===== config.mk =====
export PLATFORM = asap7
export DESIGN_NAME = mult_div_unit
export DESIGN_NICKNAME = d
export VERILOG_FILES = /design/src/rtl/mdu_pkg.sv /design/src/rtl/mdu_shift_core.sv /design/src/rtl/mult_div_unit.sv
export SDC_FILE = /design/constraint.sdc
export NUM_CORES = 1
export LEC_CHECK = 0
export BUFFER_PORTS_ARGS = -buffer_cell BUFx2_ASAP7_75t_R
export CAP_MARGIN = 25
export CORE_UTILIZATION = 48
export CORNER = TC
export CTS_CLUSTER_DIAMETER = 8
export DETAILED_ROUTE_END_ITERATION = 10
export GPL_TIMING_DRIVEN = 0
export PLACE_DENSITY = 0.67
export SETUP_SLACK_MARGIN = 40.0
export SLEW_MARGIN = 20
export SYNTH_ARGS = -nofsm -noshare
export SYNTH_HDL_FRONTEND = slang
export SYNTH_HIERARCHICAL = 1
export SYNTH_MINIMUM_KEEP_SIZE = 0
export SYNTH_SLANG_ARGS = --single-unit

===== constraint.sdc =====
# times in ps, capacitances in fF
create_clock -name clock -period 2050 [get_ports clock]
set_input_delay 205 -clock clock [delete_from_list [all_inputs] [get_ports clock]]
set_output_delay 205 -clock clock [all_outputs]
set_load 2 [all_outputs]

===== src/rtl/mdu_pkg.sv =====
// Shared definitions for the multiply/divide unit.
//   - op encodings as presented on the op port
//   - FSM state encoding
//   - iteration counter width for the default 32-bit datapath
package mdu_pkg;

    localparam int MDU_WIDTH  = 32;
    localparam int ITER_CNT_W = $clog2(MDU_WIDTH + 1);

    typedef enum logic [1:0] {
        OP_MULT  = 2'b00,
        OP_MULTU = 2'b01,
        OP_DIV   = 2'b10,
        OP_DIVU  = 2'b11
    } op_e;

    typedef enum logic [1:0] {
        ST_IDLE = 2'b00,
        ST_MUL  = 2'b01,
        ST_DIV  = 2'b10,
        ST_FIX  = 2'b11
    } state_e;

endpackage


===== src/rtl/mdu_shift_core.sv =====
// Combinational single-step datapath shared by multiply and divide.
// Ports:
//   is_div   in   1      0: shift-add multiply step, 1: restoring divide step
//   work_hi  in   WIDTH  accumulator (multiply) / partial remainder (divide)
//   work_lo  in   WIDTH  multiplier bits (multiply) / dividend-quotient (divide)
//   opnd     in   WIDTH  multiplicand (multiply) / divisor (divide)
//   next_hi  out  WIDTH  work_hi after one step
//   next_lo  out  WIDTH  work_lo after one step
module mdu_shift_core #(
    parameter int WIDTH = 32
) (
    input  logic             is_div,
    input  logic [WIDTH-1:0] work_hi,
    input  logic [WIDTH-1:0] work_lo,
    input  logic [WIDTH-1:0] opnd,
    output logic [WIDTH-1:0] next_hi,
    output logic [WIDTH-1:0] next_lo
);

    logic [WIDTH-1:0] addend;
    logic [WIDTH:0]   mul_sum;
    logic [WIDTH:0]   shifted;
    logic             div_ge;
    logic [WIDTH-1:0] div_sub;

    always_comb begin
        // Multiply: add the multiplicand when the low multiplier bit is set,
        // then shift {carry, acc, mplier} right by one.
        addend  = work_lo[0] ? opnd : '0;
        mul_sum = {1'b0, work_hi} + {1'b0, addend};

        // Divide: shift {rem, quot} left by one, then trial-subtract.
        // The partial remainder is always below the divisor, so the
        // difference (when taken) fits in WIDTH bits and modular subtract
        // gives the exact value.
        shifted = {work_hi, work_lo[WIDTH-1]};
        div_ge  = (shifted >= {1'b0, opnd});
        div_sub = shifted[WIDTH-1:0] - opnd;

        if (is_div) begin
            next_hi = div_ge ? div_sub : shifted[WIDTH-1:0];
            next_lo = {work_lo[WIDTH-2:0], div_ge};
        end else begin
            next_hi = mul_sum[WIDTH:1];
            next_lo = {mul_sum[0], work_lo[WIDTH-1:1]};
        end
    end

endmodule


===== src/rtl/mult_div_unit.sv =====
// Multi-cycle integer multiply/divide unit (one bit per cycle).
// Ports:
//   clock      in   1      rising-edge clock
//   reset      in   1      asynchronous active-high reset, clears all state
//   start      in   1      request, sampled only in IDLE
//   op         in   2      00 MULT, 01 MULTU, 10 DIV, 11 DIVU
//   operandA   in   WIDTH  multiplicand / dividend
//   operandB   in   WIDTH  multiplier / divisor
//   writeHi    in   1      MTHI (IDLE only)
//   writeLo    in   1      MTLO (IDLE only)
//   writeData  in   WIDTH  data for writeHi/writeLo
//   busy       out  1      operation in flight
//   done       out  1      one-cycle pulse, hi/lo valid from this cycle
//   divByZero  out  1      set with done when a divide had operandB==0
//   hi         out  WIDTH  HI register
//   lo         out  WIDTH  LO register
module mult_div_unit
    import mdu_pkg::*;
#(
    parameter int WIDTH = 32
) (
    input  logic             clock,
    input  logic             reset,
    input  logic             start,
    input  logic [1:0]       op,
    input  logic [WIDTH-1:0] operandA,
    input  logic [WIDTH-1:0] operandB,
    input  logic             writeHi,
    input  logic             writeLo,
    input  logic [WIDTH-1:0] writeData,
    output logic             busy,
    output logic             done,
    output logic             divByZero,
    output logic [WIDTH-1:0] hi,
    output logic [WIDTH-1:0] lo
);

    localparam int CNT_W = (WIDTH == MDU_WIDTH) ? ITER_CNT_W : $clog2(WIDTH + 1);

    function automatic logic [WIDTH-1:0] cond_neg(input logic [WIDTH-1:0] v, input logic n);
        logic signed [WIDTH-1:0] sv;
        sv = v;
        return n ? -sv : sv;
    endfunction

    function automatic logic [2*WIDTH-1:0] cond_neg2(input logic [2*WIDTH-1:0] v, input logic n);
        logic signed [2*WIDTH-1:0] sv;
        sv = v;
        return n ? -sv : sv;
    endfunction

    state_e           state_q, state_d;
    logic [CNT_W-1:0] cnt_q, cnt_d;
    logic             busy_q, busy_d;
    logic             done_q, done_d;
    logic             dz_q, dz_d;
    logic             dz_pend_q, dz_pend_d;
    logic             is_div_q, is_div_d;
    logic             neg_p_q, neg_p_d;   // negate product / quotient
    logic             neg_r_q, neg_r_d;   // negate remainder
    logic [WIDTH-1:0] work_hi_q, work_hi_d;
    logic [WIDTH-1:0] work_lo_q, work_lo_d;
    logic [WIDTH-1:0] opnd_q, opnd_d;
    logic [WIDTH-1:0] hi_q, hi_d;
    logic [WIDTH-1:0] lo_q, lo_d;

    op_e                     op_sel;
    logic                    is_div_op, signed_op, a_neg, b_neg, div_zero;
    logic signed [WIDTH-1:0] op_a_s, op_b_s;
    logic [WIDTH-1:0]        a_mag, b_mag;
    logic [WIDTH-1:0]        step_hi, step_lo;
    logic [2*WIDTH-1:0]      prod_fix;

    // Operand preparation for the request presented in IDLE.
    always_comb begin
        op_sel    = op_e'(op);
        op_a_s    = operandA;
        op_b_s    = operandB;
        is_div_op = (op_sel == OP_DIV) || (op_sel == OP_DIVU);
        signed_op = (op_sel == OP_MULT) || (op_sel == OP_DIV);
        a_neg     = signed_op && (op_a_s < 0);
        b_neg     = signed_op && (op_b_s < 0);
        a_mag     = cond_neg(operandA, a_neg);
        b_mag     = cond_neg(operandB, b_neg);
        div_zero  = is_div_op && (operandB == '0);
    end

    mdu_shift_core #(.WIDTH(WIDTH)) u_core (
        .is_div  (is_div_q),
        .work_hi (work_hi_q),
        .work_lo (work_lo_q),
        .opnd    (opnd_q),
        .next_hi (step_hi),
        .next_lo (step_lo)
    );

    always_comb begin
        state_d   = state_q;
        cnt_d     = cnt_q;
        busy_d    = busy_q;
        done_d    = 1'b0;
        dz_d      = dz_q;
        dz_pend_d = dz_pend_q;
        is_div_d  = is_div_q;
        neg_p_d   = neg_p_q;
        neg_r_d   = neg_r_q;
        work_hi_d = work_hi_q;
        work_lo_d = work_lo_q;
        opnd_d    = opnd_q;
        hi_d      = hi_q;
        lo_d      = lo_q;
        prod_fix  = cond_neg2({work_hi_q, work_lo_q}, neg_p_q);

        unique case (state_q)
            ST_IDLE: begin
                if (writeHi) hi_d = writeData;
                if (writeLo) lo_d = writeData;
                if (start) begin
                    busy_d    = 1'b1;
                    dz_d      = 1'b0;
                    dz_pend_d = div_zero;
                    is_div_d  = is_div_op;
                    cnt_d     = CNT_W'(WIDTH);
                    if (div_zero) begin
                        // No iterations: FIX publishes HI=dividend, LO=all-ones.
                        work_hi_d = operandA;
                        work_lo_d = '1;
                        opnd_d    = '0;
                        neg_p_d   = 1'b0;
                        neg_r_d   = 1'b0;
                        cnt_d     = '0;
                        state_d   = ST_FIX;
                    end else if (is_div_op) begin
                        work_hi_d = '0;
                        work_lo_d = a_mag;
                        opnd_d    = b_mag;
                        neg_p_d   = a_neg ^ b_neg;
                        neg_r_d   = a_neg;
                        state_d   = ST_DIV;
                    end else begin
                        work_hi_d = '0;
                        work_lo_d = b_mag;
                        opnd_d    = a_mag;
                        neg_p_d   = a_neg ^ b_neg;
                        neg_r_d   = 1'b0;
                        state_d   = ST_MUL;
                    end
                end
            end
            ST_MUL, ST_DIV: begin
                work_hi_d = step_hi;
                work_lo_d = step_lo;
                cnt_d     = cnt_q - CNT_W'(1);
                if (cnt_q == CNT_W'(1)) state_d = ST_FIX;
            end
            ST_FIX: begin
                if (is_div_q) begin
                    hi_d = cond_neg(work_hi_q, neg_r_q);
                    lo_d = cond_neg(work_lo_q, neg_p_q);
                end else begin
                    hi_d = prod_fix[2*WIDTH-1:WIDTH];
                    lo_d = prod_fix[WIDTH-1:0];
                end
                done_d    = 1'b1;
                busy_d    = 1'b0;
                dz_d      = dz_pend_q;
                dz_pend_d = 1'b0;
                state_d   = ST_IDLE;
            end
            default: state_d = ST_IDLE;
        endcase
    end

    always_ff @(posedge clock or posedge reset) begin
        if (reset) begin
            state_q   <= ST_IDLE;
            cnt_q     <= '0;
            busy_q    <= 1'b0;
            done_q    <= 1'b0;
            dz_q      <= 1'b0;
            dz_pend_q <= 1'b0;
            is_div_q  <= 1'b0;
            neg_p_q   <= 1'b0;
            neg_r_q   <= 1'b0;
            work_hi_q <= '0;
            work_lo_q <= '0;
            opnd_q    <= '0;
            hi_q      <= '0;
            lo_q      <= '0;
        end else begin
            state_q   <= state_d;
            cnt_q     <= cnt_d;
            busy_q    <= busy_d;
            done_q    <= done_d;
            dz_q      <= dz_d;
            dz_pend_q <= dz_pend_d;
            is_div_q  <= is_div_d;
            neg_p_q   <= neg_p_d;
            neg_r_q   <= neg_r_d;
            work_hi_q <= work_hi_d;
            work_lo_q <= work_lo_d;
            opnd_q    <= opnd_d;
            hi_q      <= hi_d;
            lo_q      <= lo_d;
        end
    end

    assign busy      = busy_q;
    assign done      = done_q;
    assign divByZero = dz_q;
    assign hi        = hi_q;
    assign lo        = lo_q;

endmodule


# Yosys cells after proc, flatten, opt, wreduce, memory -nomap -nowiden
# Index checks and enable logic that the tools add are counted.
[op_classes]
muxes = 42
eq_ne = 10
n_reduce_logical = 17
order_cmp = 3
bitwise_logic = 1
addsub = 8
[ops]
columns = ["cell", "count"]
rows = [
  ["two-way mux 32 bit", 19],
  ["case mux 32 bit (2 select lines)", 4],
  ["negator 32 bit", 4],
  ["less-than comparator 32 x 1 -> 1 bit (second input constant)", 2],
  ["two-way mux 64 bit", 1],
  ["negator 64 bit", 1],
  ["adder 32 x 32 -> 33 bit", 1],
  ["greater-or-equal comparator 33 x 32 -> 1 bit", 1],
  ["zero test 32 bit", 1],
  ["subtractor 32 bit", 1],
  ["two-way mux 6 bit", 2],
  ["case mux 6 bit (2 select lines)", 1],
  ["AND reduction 2 bit", 6],
  ["== test 2 bit (second input constant)", 4],
  ["two-way mux 2 bit", 4],
  ["!= test 2 bit (second input constant)", 4],
  ["two-way mux 1 bit", 7],
  ["== test 6 x 1 -> 1 bit (second input constant)", 1],
  ["case mux 1 bit (2 select lines)", 3],
  ["case mux 2 bit (3 select lines)", 1],
  ["subtractor 6 x 1 -> 6 bit (second input constant)", 1],
  ["zero test 2 bit", 2],
  ["nonzero test 2 bit", 2],
  ["logical AND 1 bit", 3],
  ["other kinds (4)", 5],
]
[word_totals]
input_bits = 103
reg_bits = 175
out_inout_bits = 67
word_cells = 95

# Longest topological paths before layout
# Gate-level depths: netlist of run 1.
[depth]
depth_word = 8
depth_mapped = 21
depth_no_buf = 17

# Cells and area by module
# Netlist of run 1, hierarchy kept.
[by_module_without_submodules]
columns = ["mod", "area_each_um2", "seq_area_each_um2", "instances", "cells_per_inst"]
rows = [
  ["mult_div_unit", 192.995, 66.339, 1, 1463],
  ["mdu_shift_core", 102.322, 0.000, 1, 963],
]

# Least setup slack after synthesis of run 1
# No wires, ideal clock.
[synth_path]
kind = "register -> register"
start = "register work_lo_q[0]"
end = "register work_hi_q[25]"
slack_ps = 1346.8
required_time_ps = 2031.2
arrival_time_ps = 684.4
path_stages_with_launch = 22
period_less_slack_ps = 703.2
setup_ps = 18.8
n_path_buf = 5
path_cell_list = "DFFASRHQNx1 INVx1 BUFx2 BUFx2 BUFx2 BUFx2 BUFx2 NAND2x1 FAx1 MAJx2 AO222x2 AO32x1 AND2x2 OA21x2 AO221x1 AO21x1 XOR2x2 NAND2x1 OA31x2 OA21x2 AO21x1 OA21x2"
[synth_via]
elab_chain_cells = 4
[synth_lines]
columns = ["element", "line", "source"]
rows = [
  ["from (decl)", "mult_div_unit.sv:62", "logic [WIDTH-1:0] work_lo_q, work_lo_d;"],
  ["from (signal assigned)", "mult_div_unit.sv:201", "work_lo_q <= work_lo_d;"],
  ["two-way mux 32 bit", "mdu_shift_core.sv:29", "addend = work_lo[0] ? opnd : '0;"],
  ["adder 32 x 32 -> 33 bit", "mdu_shift_core.sv:30", "mul_sum = {1'b0, work_hi} + {1'b0, addend};"],
  ["two-way mux 32 bit", "mdu_shift_core.sv:40", "if (is_div) begin"],
  ["net step_hi[25]", "mult_div_unit.sv:71", "logic [WIDTH-1:0] step_hi, step_lo;"],
  ["case mux 32 bit (2 select lines)", "mult_div_unit.sv:114", "unique case (state_q)"],
  ["to (signal assigned)", "mult_div_unit.sv:200", "work_hi_q <= work_hi_d;"],
  ["to (decl)", "mult_div_unit.sv:61", "logic [WIDTH-1:0] work_hi_q, work_hi_d;"],
]
# The timed path passes the listed nets, and every way through them passes these cells.
# A chain may end at the register's enable or synchronous reset.

# Final worst setup path of run 1
# Ends and elaborated chain as after synthesis.

==> results.toml, run 1 <==
[run_status]
status = "finished clean"

[hold_path]
hp-class = "reg2reg"

[global_route]
grt.overflow.total = 0
grt_max_degree = 49
grt_pass1_vias = 21984
grtUsageTotal_pct = 15.4
grt_first_pass_wirelength_um = 13600

[power_and_ir_drop]
p_per_area_mw_per_mm2 = 4840
finalPower_mw = 1.60
total_leakage_power_nw = 246
irDropWorstVdd_uv = 1350

[place]
dp_hpwl_um = 7920
gp_congestion = 0.655
dp_cells = 2952
io_buffers = 166

[yosys]
synth_top_area_share_pct = 22.5
synth_ff_type = "DFFASRHQNx1"
syn-instance-count = 2426
ys_seq_elements = 175
yosysTopAreaCell = "DFFASRHQNx1"
yosysWarnings = 33
ys_types = 50
ys_seq_area_share_pct = 22.5
synthArstFlopShare_pct = 100
netlist_area_um2 = 295
syn_area_per_cell_um2 = 0.122
synth_area_leaders = "DFFASRHQNx1, XNOR2x2, AO21x1"

[drt]
route.m3.wl_um = 4520
m2_length_um = 3290
ant_nets = 0
routed-wl-m4_um = 1350
drt_iter0_markers = 834
drt-vias-per-instance = 8.70
wirelength_um = 9530
num_vias = 25962
dr.pass1.iters = 4
wl_per_cell_um = 3.19
drc = 0

[die]
die-area_um2 = 718
floorplan.initialDensity_pct = 48.6
ios = 170
die_h_um = 26.8
die_w_um = 26.8
coreArea_um2 = 608
row_count = 91

[sta]
finalHoldViolCount = 0
fin_worst_skew_ps = 9.40
rsz0062_at_grt = "no"
tightest_slew_ps = 110
setup-tns-final_ps = 0
drv_slew = 0
relSlewSlack_pct = 65.6
period_share_pct = 42.1
min_period_ps = 863
fmax_ghz = 1.16
setup_viol = 0

[cts]
cts.clk_slew.worst_paths_ps = 15
cts-resized-gates = 0
cts_max_level = 4
postCtsSetupBuffers = 0
cts_tree = "built"
numCtsBuffers = 17
root_buffer = "BUFx8"
cts_sinks = 175
insertion_delay_ps = 85
cts_buffer_depth = 2
cts_hold_buf = 0

[cells_and_area]
fillerInstances = 3255
synthToLayoutAreaGrowth_pct = 12.0
drive_gt1_share_pct = 46.2
fin_cells = 2983
nNetsFinal = 2894
utilization_pct = 54.4
antenna_cells = 0

[critical_path]
critPathKind = "reg2reg"
cp_data_arrival_time_ps = 927
setup.worst_path.start_class = "register"
path_max_fanout = 10
end_kind = "register"
cp_data_required_time_ps = 2114

[flow_run]
cap_violations = 0
path summary, 6_finish.rpt:
check | startpoint | to | depth (start not counted) | slack (ps)
min in group asynchronous | reset | lo[11]$_DFFE_PP0P_ | 2 | 127
min reg2reg | dz_pend_q$_DFFE_PP0P_ | divByZero$_DFFE_PP0P_ | 1 | 54
max in group asynchronous | reset | work_hi_q[8]$_DFFE_PP0P_ | 5 | 1739
max | work_lo_q[0]$_DFFE_PP0P_ | work_hi_q[25]$_DFFE_PP0P_ | 21 | 1187
max reg2reg | work_lo_q[0]$_DFFE_PP0P_ | work_hi_q[25]$_DFFE_PP0P_ | 21 | 1187
min | dz_pend_q$_DFFE_PP0P_ | divByZero$_DFFE_PP0P_ | 1 | 54
Yosys cell counts, types with 7 or more instances:
cell type and n:
OR2x2 56, OA211x2 121, BUFx2 151, NOR2x1 50, AND5x1 14, BUFx6f 8, BUFx3 15, OR4x1 29
AO222x2 15, NAND2x1 118, AO22x1 8, OA21x2 154, AND2x2 214, OA222x2 18, AO32x1 17, AOI21x1 66
MAJx2 38, AND4x1 77, AOI211x1 13, OR3x1 70, NOR3x1 7, AND3x1 87, XOR2x2 39, AO21x1 277
OAI21x1 21, INVx1 238, XNOR2x2 219, OA22x2 15, DFFASRHQNx1 175, AO221x1 36, OA31x2 8
layout make-up:
| cell class | instances | area, um2 | area share, % |
|---|---|---|---|
| plain buffers | 174 | 13.5 | 4.08 |
| clock buffers | 19 | 5.72 | 1.73 |
| clock inverters | 12 | 3.02 | 0.912 |
| inverters | 238 | 10.5 | 3.16 |
| multi-input cells | 1838 | 205 | 62.0 |
| flip-flops and latches | 175 | 66.3 | 20.1 |
| well taps | 182 | 5.31 | 1.60 |
| tie cells | 175 | 7.65 | 2.31 |
| repair buffers | 170 | 13.7 | 4.15 |
worst max-delay path: stages, from the launching register on:
cell,delay [ps]
DFFASRHQNx1,88
INVx1,50
BUFx2,50
BUFx2,47
BUFx2,45
BUFx2,44
BUFx2,48
NAND2x1,30
FAx1,38
MAJx2,38
AO222x2,46
AO32x1,41
AND2x2,24
OA21x2,30
AO221x1,48
AO21x1,32
XOR2x2,28
NAND2x1,10
OA31x2,30
OA21x2,21
AO21x1,15
OA21x2,21
sequential cells by signal, indices dropped and copies added (netlist names), 2 cells and up:
register / count
lo: 32
hi: 32
cnt_q: 6
work_lo_q: 32
state_q: 2
work_hi_q: 32
opnd_q: 32
report_power, final:
part	total [mW]	internal [mW]	switching, mW
sequential	0.228	0.182	0.0457
combinational	1.26	0.652	0.609
clock	0.113	0.0635	0.0494
total	1.60	0.898	0.704
cell families after synthesis:
group	share of synthesized area [%]
fa+ha+maj	1.83
flops	22.5
compound gates	30.0
other cells	0.0148
xor+xnor	14.3
buf+inv	8.09
simple gates	23.3
per-layer routing:
| layer | part of all wire, % | global-route usage (%) | vias up |
|---|---|---|---|
| M1 | - | - | 9092 |
| M2 | 34 | 35.8 | 14099 |
| M3 | 47 | 30.5 | 2439 |
| M4 | 14 | 5.01 | 288 |
| M5 | 3.0 | 3.32 | 30 |
| M6 | 0.27 | 0.0515 | 14 |
| M7 | 0.54 | 0.709 | - |
stage by stage:
step,hold slack (ps),setup slack (ps),instance area (um2)
after floorplan,54.7,1347,303
after global routing,52.9,1176,331
final,54.3,1187,331
after CTS,51.9,1205,331
after detailed placement,57.9,1209,322
after global placement,56.9,1210,320
placed cells by master, fill, tap and decap left out, drive strengths merged, types with 5 or more instances in the layout:
cell / instances
OR3: 70
AND3: 91
AO32: 17
XOR2: 39
AOI21: 66
OR4: 30
BUF: 363
AO22: 8
AO222: 15
AND4: 78
CKINVDC: 8
OA211: 121
TIEHI: 175
OA31: 8
AOI22: 5
XNOR2: 224
AO21: 277
OA222: 18
OR2: 57
INV: 242
NAND3: 6
AO221: 36
MAJ: 38
AND2: 216
NAND2: 120
AND5: 14
OA21: 154
NOR2: 50
DFFASRHQN: 175
AOI211: 13
OR5: 6
AO31: 6
OA22: 15
OAI21: 21
NOR3: 7
Note: power is estimated with default switching activity, not from simulation.
==> run 2, diff against run 1 <==
--- a/config.mk
+++ b/config.mk
@@ -12,7 +12,7 @@
 export CTS_CLUSTER_DIAMETER = 8
 export DETAILED_ROUTE_END_ITERATION = 10
 export GPL_TIMING_DRIVEN = 0
-export PLACE_DENSITY = 0.67
+export PLACE_DENSITY = 0.69
 export SETUP_SLACK_MARGIN = 40.0
 export SLEW_MARGIN = 20
 export SYNTH_ARGS = -nofsm -noshare
==> constraint.sdc (replaced) <==
# times in ps, capacitances in fF
create_clock -name clock -period 695 [get_ports clock]
set_input_delay 69.5 -clock clock [delete_from_list [all_inputs] [get_ports clock]]
set_output_delay 69.5 -clock clock [all_outputs]
set_load 2 [all_outputs]
==> results.toml, run 2 (synthesized netlist as in run 1, its figures left out) <==
[power_and_ir_drop]
switching_share_pct = 43.7
irDropWorstVdd_uv = 4740
p_per_area_mw_per_mm2 = 14300
pwr-share-comb_pct = 79.1
total_leakage_power_nw = 249
p_switching_mw = 2.07
power_frac_clock_pct = 6.7
sequentialPowerShare_pct = 14.1
intPower_mw = 2.67
finalPower_mw = 4.74

[place]
gp_congestion = 0.650
placed_area_um2 = 322
dp_hpwl_um = 7880
dp_cells = 2952
dp_worst_setup_slack_ps = -57.9
io_buffers = 166

[sta]
setup-tns-final_ps = 0
fmax_ghz = 1.55
whs_ps = 14.7
layout_setup_ws_ps = 51.0
rsz0062_at_grt = "no"
drv_slew = 0
min_period_ps = 644
relSlewSlack_pct = 68.8
period_share_pct = 92.7
setup_viol = 0
finalHoldViolCount = 0
tightest_slew_ps = 100
fin_worst_skew_ps = 8.88

[critical_path]
ff2ff_setup_slack_ps = 51
reg2reg_to = "work_hi_q[25]$_DFFE_PP0P_"
setup.worst_path.start_class = "register"
cp_data_arrival_time_ps = 706
cp_data_required_time_ps = 757
critPathKind = "reg2reg"
r2r_start = "work_lo_q[0]$_DFFE_PP0P_"
end_kind = "register"
ff2ff_path_depth = 21
path_max_fanout = 10

[cells_and_area]
nNetsFinal = 2907
post-route-cell-area_um2 = 331
final_cell_mix = "BUFx2, AO21x1, INVx1, XNOR2x2, AND2x2"
drive_gt1_share_pct = 46.6
utilization_pct = 54.5
antenna_cells = 0
final_common_cell = "BUFx2"
synthToLayoutAreaGrowth_pct = 12.2
fin_cells = 2996

[drt]
drt-vias-per-instance = 8.71
wl_per_cell_um = 3.17
wirelength_um = 9490
num_vias = 26105
drt_iter0_markers = 716
ant_nets = 0
drc = 0
dr.pass1.iters = 5

[hold_path]
hold_depth = 2
whs_endpoint = "hi[6]$_DFFE_PP0P_"
hp-class = "in2reg"
min_from = "writeData[6]"

[cts]
cts.clk_slew.worst_paths_ps = 14
root_buffer = "BUFx8"
cts_buffer_depth = 2
insertion_delay_ps = 84
cts_max_level = 4
numCtsBuffers = 17
cts_tree = "built"
cts_sinks = 175

[global_route]
grt.overflow.total = 0
grtUsageTotal_pct = 15.2
grt_first_pass_wirelength_um = 13500
grt_pass1_vias = 22152
grt_max_degree = 43

[die]
row_count = 91
die_h_um = 26.8
floorplan.initialDensity_pct = 48.6
ios = 170
die_w_um = 26.8
die-area_um2 = 718
coreArea_um2 = 608

[flow_run]
cap_violations = 0

[run_status]
status = "finished clean"
## run 2: area by class of cell
class	instances	area, um2
Fill cell	3337	276
Multi-Input combinational cell	1838	205
Sequential cell	175	66.3
Timing Repair Buffer	183	14.7
Buffer	174	14.2
Inverter	238	10.5
Tie cell	175	7.65
Clock buffer	22	5.90
Tap cell	182	5.31
Clock inverter	9	1.53
## run 2: how the worst max path moves through the flow
stage | start | to | slack [ps]
6_report | work_lo_q[0]$_DFFE_PP0P_ | work_hi_q[25]$_DFFE_PP0P_ | 51
5_1_grt | work_lo_q[0]$_DFFE_PP0P_ | work_hi_q[25]$_DFFE_PP0P_ | 41
4_1_cts | work_lo_q[0]$_DFFE_PP0P_ | work_hi_q[25]$_DFFE_PP0P_ | 48
3_5_place_dp | work_lo_q[0]$_DFFE_PP0P_ | work_hi_q[25]$_DFFE_PP0P_ | -58
3_3_place_gp | work_lo_q[0]$_DFFE_PP0P_ | work_hi_q[25]$_DFFE_PP0P_ | -53
2_1_floorplan | work_lo_q[0]$_DFFE_PP0P_ | work_hi_q[25]$_DFFE_PP0P_ | 43
## run 2: critical path, cell delays in order (launching register included)
cell and delay, ps:
DFFASRHQNx1 63, INVx2 17, BUFx6f 21, BUFx6f 23
BUFx12f 23, BUFx12f 21, BUFx12f 20, NAND2x2 15
FAx1 35, MAJx2 41, AO222x2 45, AO32x1 36
AND2x2 22, OA21x2 30, AO221x2 46, AO21x1 28
XOR2x2 28, NAND2x1 10, OA31x2 30, OA21x2 21
AO21x1 15, OA21x2 21
## run 2: power groups by stage
stage / sequential [mW] / clock (mW) / combinational [mW]
final: 0.671 / 0.319 / 3.75
after global routing: 0.678 / 0.328 / 3.86
after CTS: 0.668 / 0.319 / 3.69
after detailed placement: 0.676 / 0 / 3.67
after global placement: 0.677 / 0 / 3.64
after floorplan: 0.650 / 0 / 3.14
## run 2: routing by layer
| metal | share of wire, % | global-route usage (%) | wire length [um] |
|---|---|---|---|
| M2 | 34 | 35.2 | 3240 |
| M3 | 49 | 30.9 | 4610 |
| M4 | 14 | 4.44 | 1310 |
| M5 | 3.0 | 3.43 | 282 |
| M6 | 0.15 | 0 | 14 |
| M7 | 0.34 | 0.447 | 32 |
## run 2: what timing repair did
| item | in CTS | in global routing |
|---|---|---|
| resized for setup | 7 | 2 |
| endpoints found under the setup margin | 10 | 1 |
| pin swaps | 4 | 7 |
| hold endpoints to repair | 3 | 0 |
| cloned | 0 | 0 |
| hold buffers | 1 | 0 |
| setup buffers | 5 | 7 |
==> run 3, diff against run 2 <==
--- a/config.mk
+++ b/config.mk
@@ -12,7 +12,7 @@
 export CTS_CLUSTER_DIAMETER = 8
 export DETAILED_ROUTE_END_ITERATION = 10
 export GPL_TIMING_DRIVEN = 0
-export PLACE_DENSITY = 0.69
+export PLACE_DENSITY_LB_ADDON = 0.25
 export SETUP_SLACK_MARGIN = 40.0
 export SLEW_MARGIN = 20
 export SYNTH_ARGS = -nofsm -noshare
==> results.toml, run 3 (synthesized netlist as in run 1, its figures left out) <==
[critical_path]
setup.worst_path.start_class = "register"
end_kind = "register"
crit_family = "compound AO/OA/AOI/OAI gates"
reg2reg_to = "work_hi_q[25]$_DFFE_PP0P_"
crit_cells = 21
cp_data_required_time_ps = 757
path_max_fanout = 10
path_cells = "INVx2, BUFx6f, BUFx12f, BUFx6f, BUFx12f, BUFx12f, NAND2x2, FAx1, MAJx2, AO222x2, AO32x1, AND2x2, OA21x2, AO221x2, AO21x1, XOR2x2, NAND2x1, OA31x2, OA21x2, AO21x1, OA21x2"
ff2ff_path_depth = 21
cp_data_arrival_time_ps = 709
slowest_stage = "DFFASRHQNx1"
path_buf_inv = 6
r2r_start = "work_lo_q[0]$_DFFE_PP0P_"
ff2ff_setup_slack_ps = 47
critPathKind = "reg2reg"
max_stage_delay_ps = 63

[die]
row_count = 91
die_h_um = 26.8
die-area_um2 = 718
coreArea_um2 = 608
floorplan.initialDensity_pct = 48.6
die_w_um = 26.8
ios = 170

[cells_and_area]
drive_gt1_share_pct = 46.6
final_cell_mix = "BUFx2, AO21x1, INVx1, XNOR2x2, AND2x2"
utilization_pct = 54.5
final_common_cell = "BUFx2"
multi_input_area_um2 = 205
synthToLayoutAreaGrowth_pct = 12.1
nNetsFinal = 2907
regArea_um2 = 66.3
fillerInstances = 3172
antenna_cells = 0

[place]
dp_worst_setup_slack_ps = -55.1
gp_congestion = 0.649
io_buffers = 166
dp_hpwl_um = 7780

[sta]
drv_slew = 0
period_share_pct = 93.2
relSlewSlack_pct = 55.0
min_period_ps = 648
fin_worst_skew_ps = 8.81
whs_ps = 0.234
finalHoldViolCount = 0
rsz0062_at_grt = "no"
tightest_slew_ps = 144
setup_viol = 0
fmax_ghz = 1.54
layout_setup_ws_ps = 47.5

[drt]
m2_length_um = 3150
routed-wl-m4_um = 1340
num_vias = 25762
drt-vias-per-instance = 8.60
wirelength_um = 9380
route.m3.wl_um = 4500
drt_iter0_markers = 642
drc = 0
wl_per_cell_um = 3.13
dr.pass1.iters = 4
ant_nets = 0

[cts]
cts_sinks = 175
root_buffer = "BUFx8"
cts_buffer_depth = 2
cts.clk_slew.worst_paths_ps = 14
cts_max_level = 4
cts_tree = "built"
insertion_delay_ps = 85
cts_hold_buf = 0
numCtsBuffers = 17

[flow_run]
cap_violations = 0

[run_status]
status = "finished clean"

[power_and_ir_drop]
irDropWorstVdd_uv = 4280
total_leakage_power_nw = 249
p_per_area_mw_per_mm2 = 14300

[global_route]
grtUsageTotal_pct = 15.1
grt_pass1_vias = 22106
grt_max_degree = 49
grt_first_pass_wirelength_um = 13400
grt.overflow.total = 0

[hold_path]
hp-class = "in2async"
## run 3: cell types whose count changed in the layout (fill, tap and decap cells not counted), sizes merged
| cell | previous run | this run |
|---|---|---|
| INV | 244 | 247 |
| BUF | 379 | 377 |
| CKINVDC | 3 | 2 |
## run 3: cell type report
| class | count | area share (%) |
|---|---|---|
| Buffer | 174 | 4.29 |
| Multi-Input combinational cell | 1838 | 61.9 |
| Tie cell | 175 | 2.31 |
| Inverter | 238 | 3.16 |
| Clock inverter | 11 | 0.484 |
| Sequential cell | 175 | 20.0 |
| Clock buffer | 20 | 1.77 |
| Timing Repair Buffer | 183 | 4.42 |
| Tap cell | 182 | 1.60 |
## run 3: repair_timing
| item | 4_1_cts | 5_1_grt |
|---|---|---|
| endpoints found under the hold margin | 0 | 0 |
| resized for setup | 8 | 1 |
| endpoints found under the setup margin | 10 | 2 |
| setup buffers | 4 | 10 |
| pin swaps | 4 | 7 |
## run 3: power breakdown
group	switching [mW]	leakage [nW]	total [mW]	internal, mW
clock network	0.138	10.7	0.327	0.188
registers	0.134	31.6	0.671	0.537
logic	1.80	207	3.75	1.95
total	2.07	249	4.74	2.67
## run 3: stage by stage
step	TNS [ps]	instances	area, um2	power, mW
CTS	0	2986	330	4.68
floorplan	0	2600	303	3.79
global placement	-267	2948	321	4.32
finish	0	2996	331	4.74
detailed placement	-197	2951	322	4.34
global route	0	2996	331	4.87
## run 3: worst max-delay path by stage
| stage | end | from | slack, ps |
|---|---|---|---|
| final | work_hi_q[25]$_DFFE_PP0P_ | work_lo_q[0]$_DFFE_PP0P_ | 47 |
| after global routing | work_hi_q[25]$_DFFE_PP0P_ | work_lo_q[0]$_DFFE_PP0P_ | 40 |
| after CTS | work_hi_q[25]$_DFFE_PP0P_ | work_lo_q[0]$_DFFE_PP0P_ | 42 |
| after detailed placement | work_hi_q[25]$_DFFE_PP0P_ | work_lo_q[0]$_DFFE_PP0P_ | -55 |
| after global placement | work_hi_q[25]$_DFFE_PP0P_ | work_lo_q[0]$_DFFE_PP0P_ | -53 |
| after floorplan | work_hi_q[25]$_DFFE_PP0P_ | work_lo_q[0]$_DFFE_PP0P_ | 43 |
## run 3: worst register-to-register path, stage delays in order (launching register included)
cell and delay, ps:
DFFASRHQNx1 63, INVx2 17, BUFx6f 24, BUFx12f 22, BUFx6f 24, BUFx12f 29, BUFx12f 20, NAND2x2 19
FAx1 36, MAJx2 42, AO222x2 45, AO32x1 37, AND2x2 22, OA21x2 30, AO221x2 46, AO21x1 28
XOR2x2 28, NAND2x1 10, OA31x2 30, OA21x2 21, AO21x1 15, OA21x2 21
## run 3: per-layer routing
metal	part of all wire (%)	vias to the layer above	track usage (%)
M6	0.13	8	0
M4	14	283	5.43
M1	-	9117	-
M2	34	14108	34.0
M7	0.32	-	0.378
M5	3.7	20	4.01
M3	48	2226	30.0
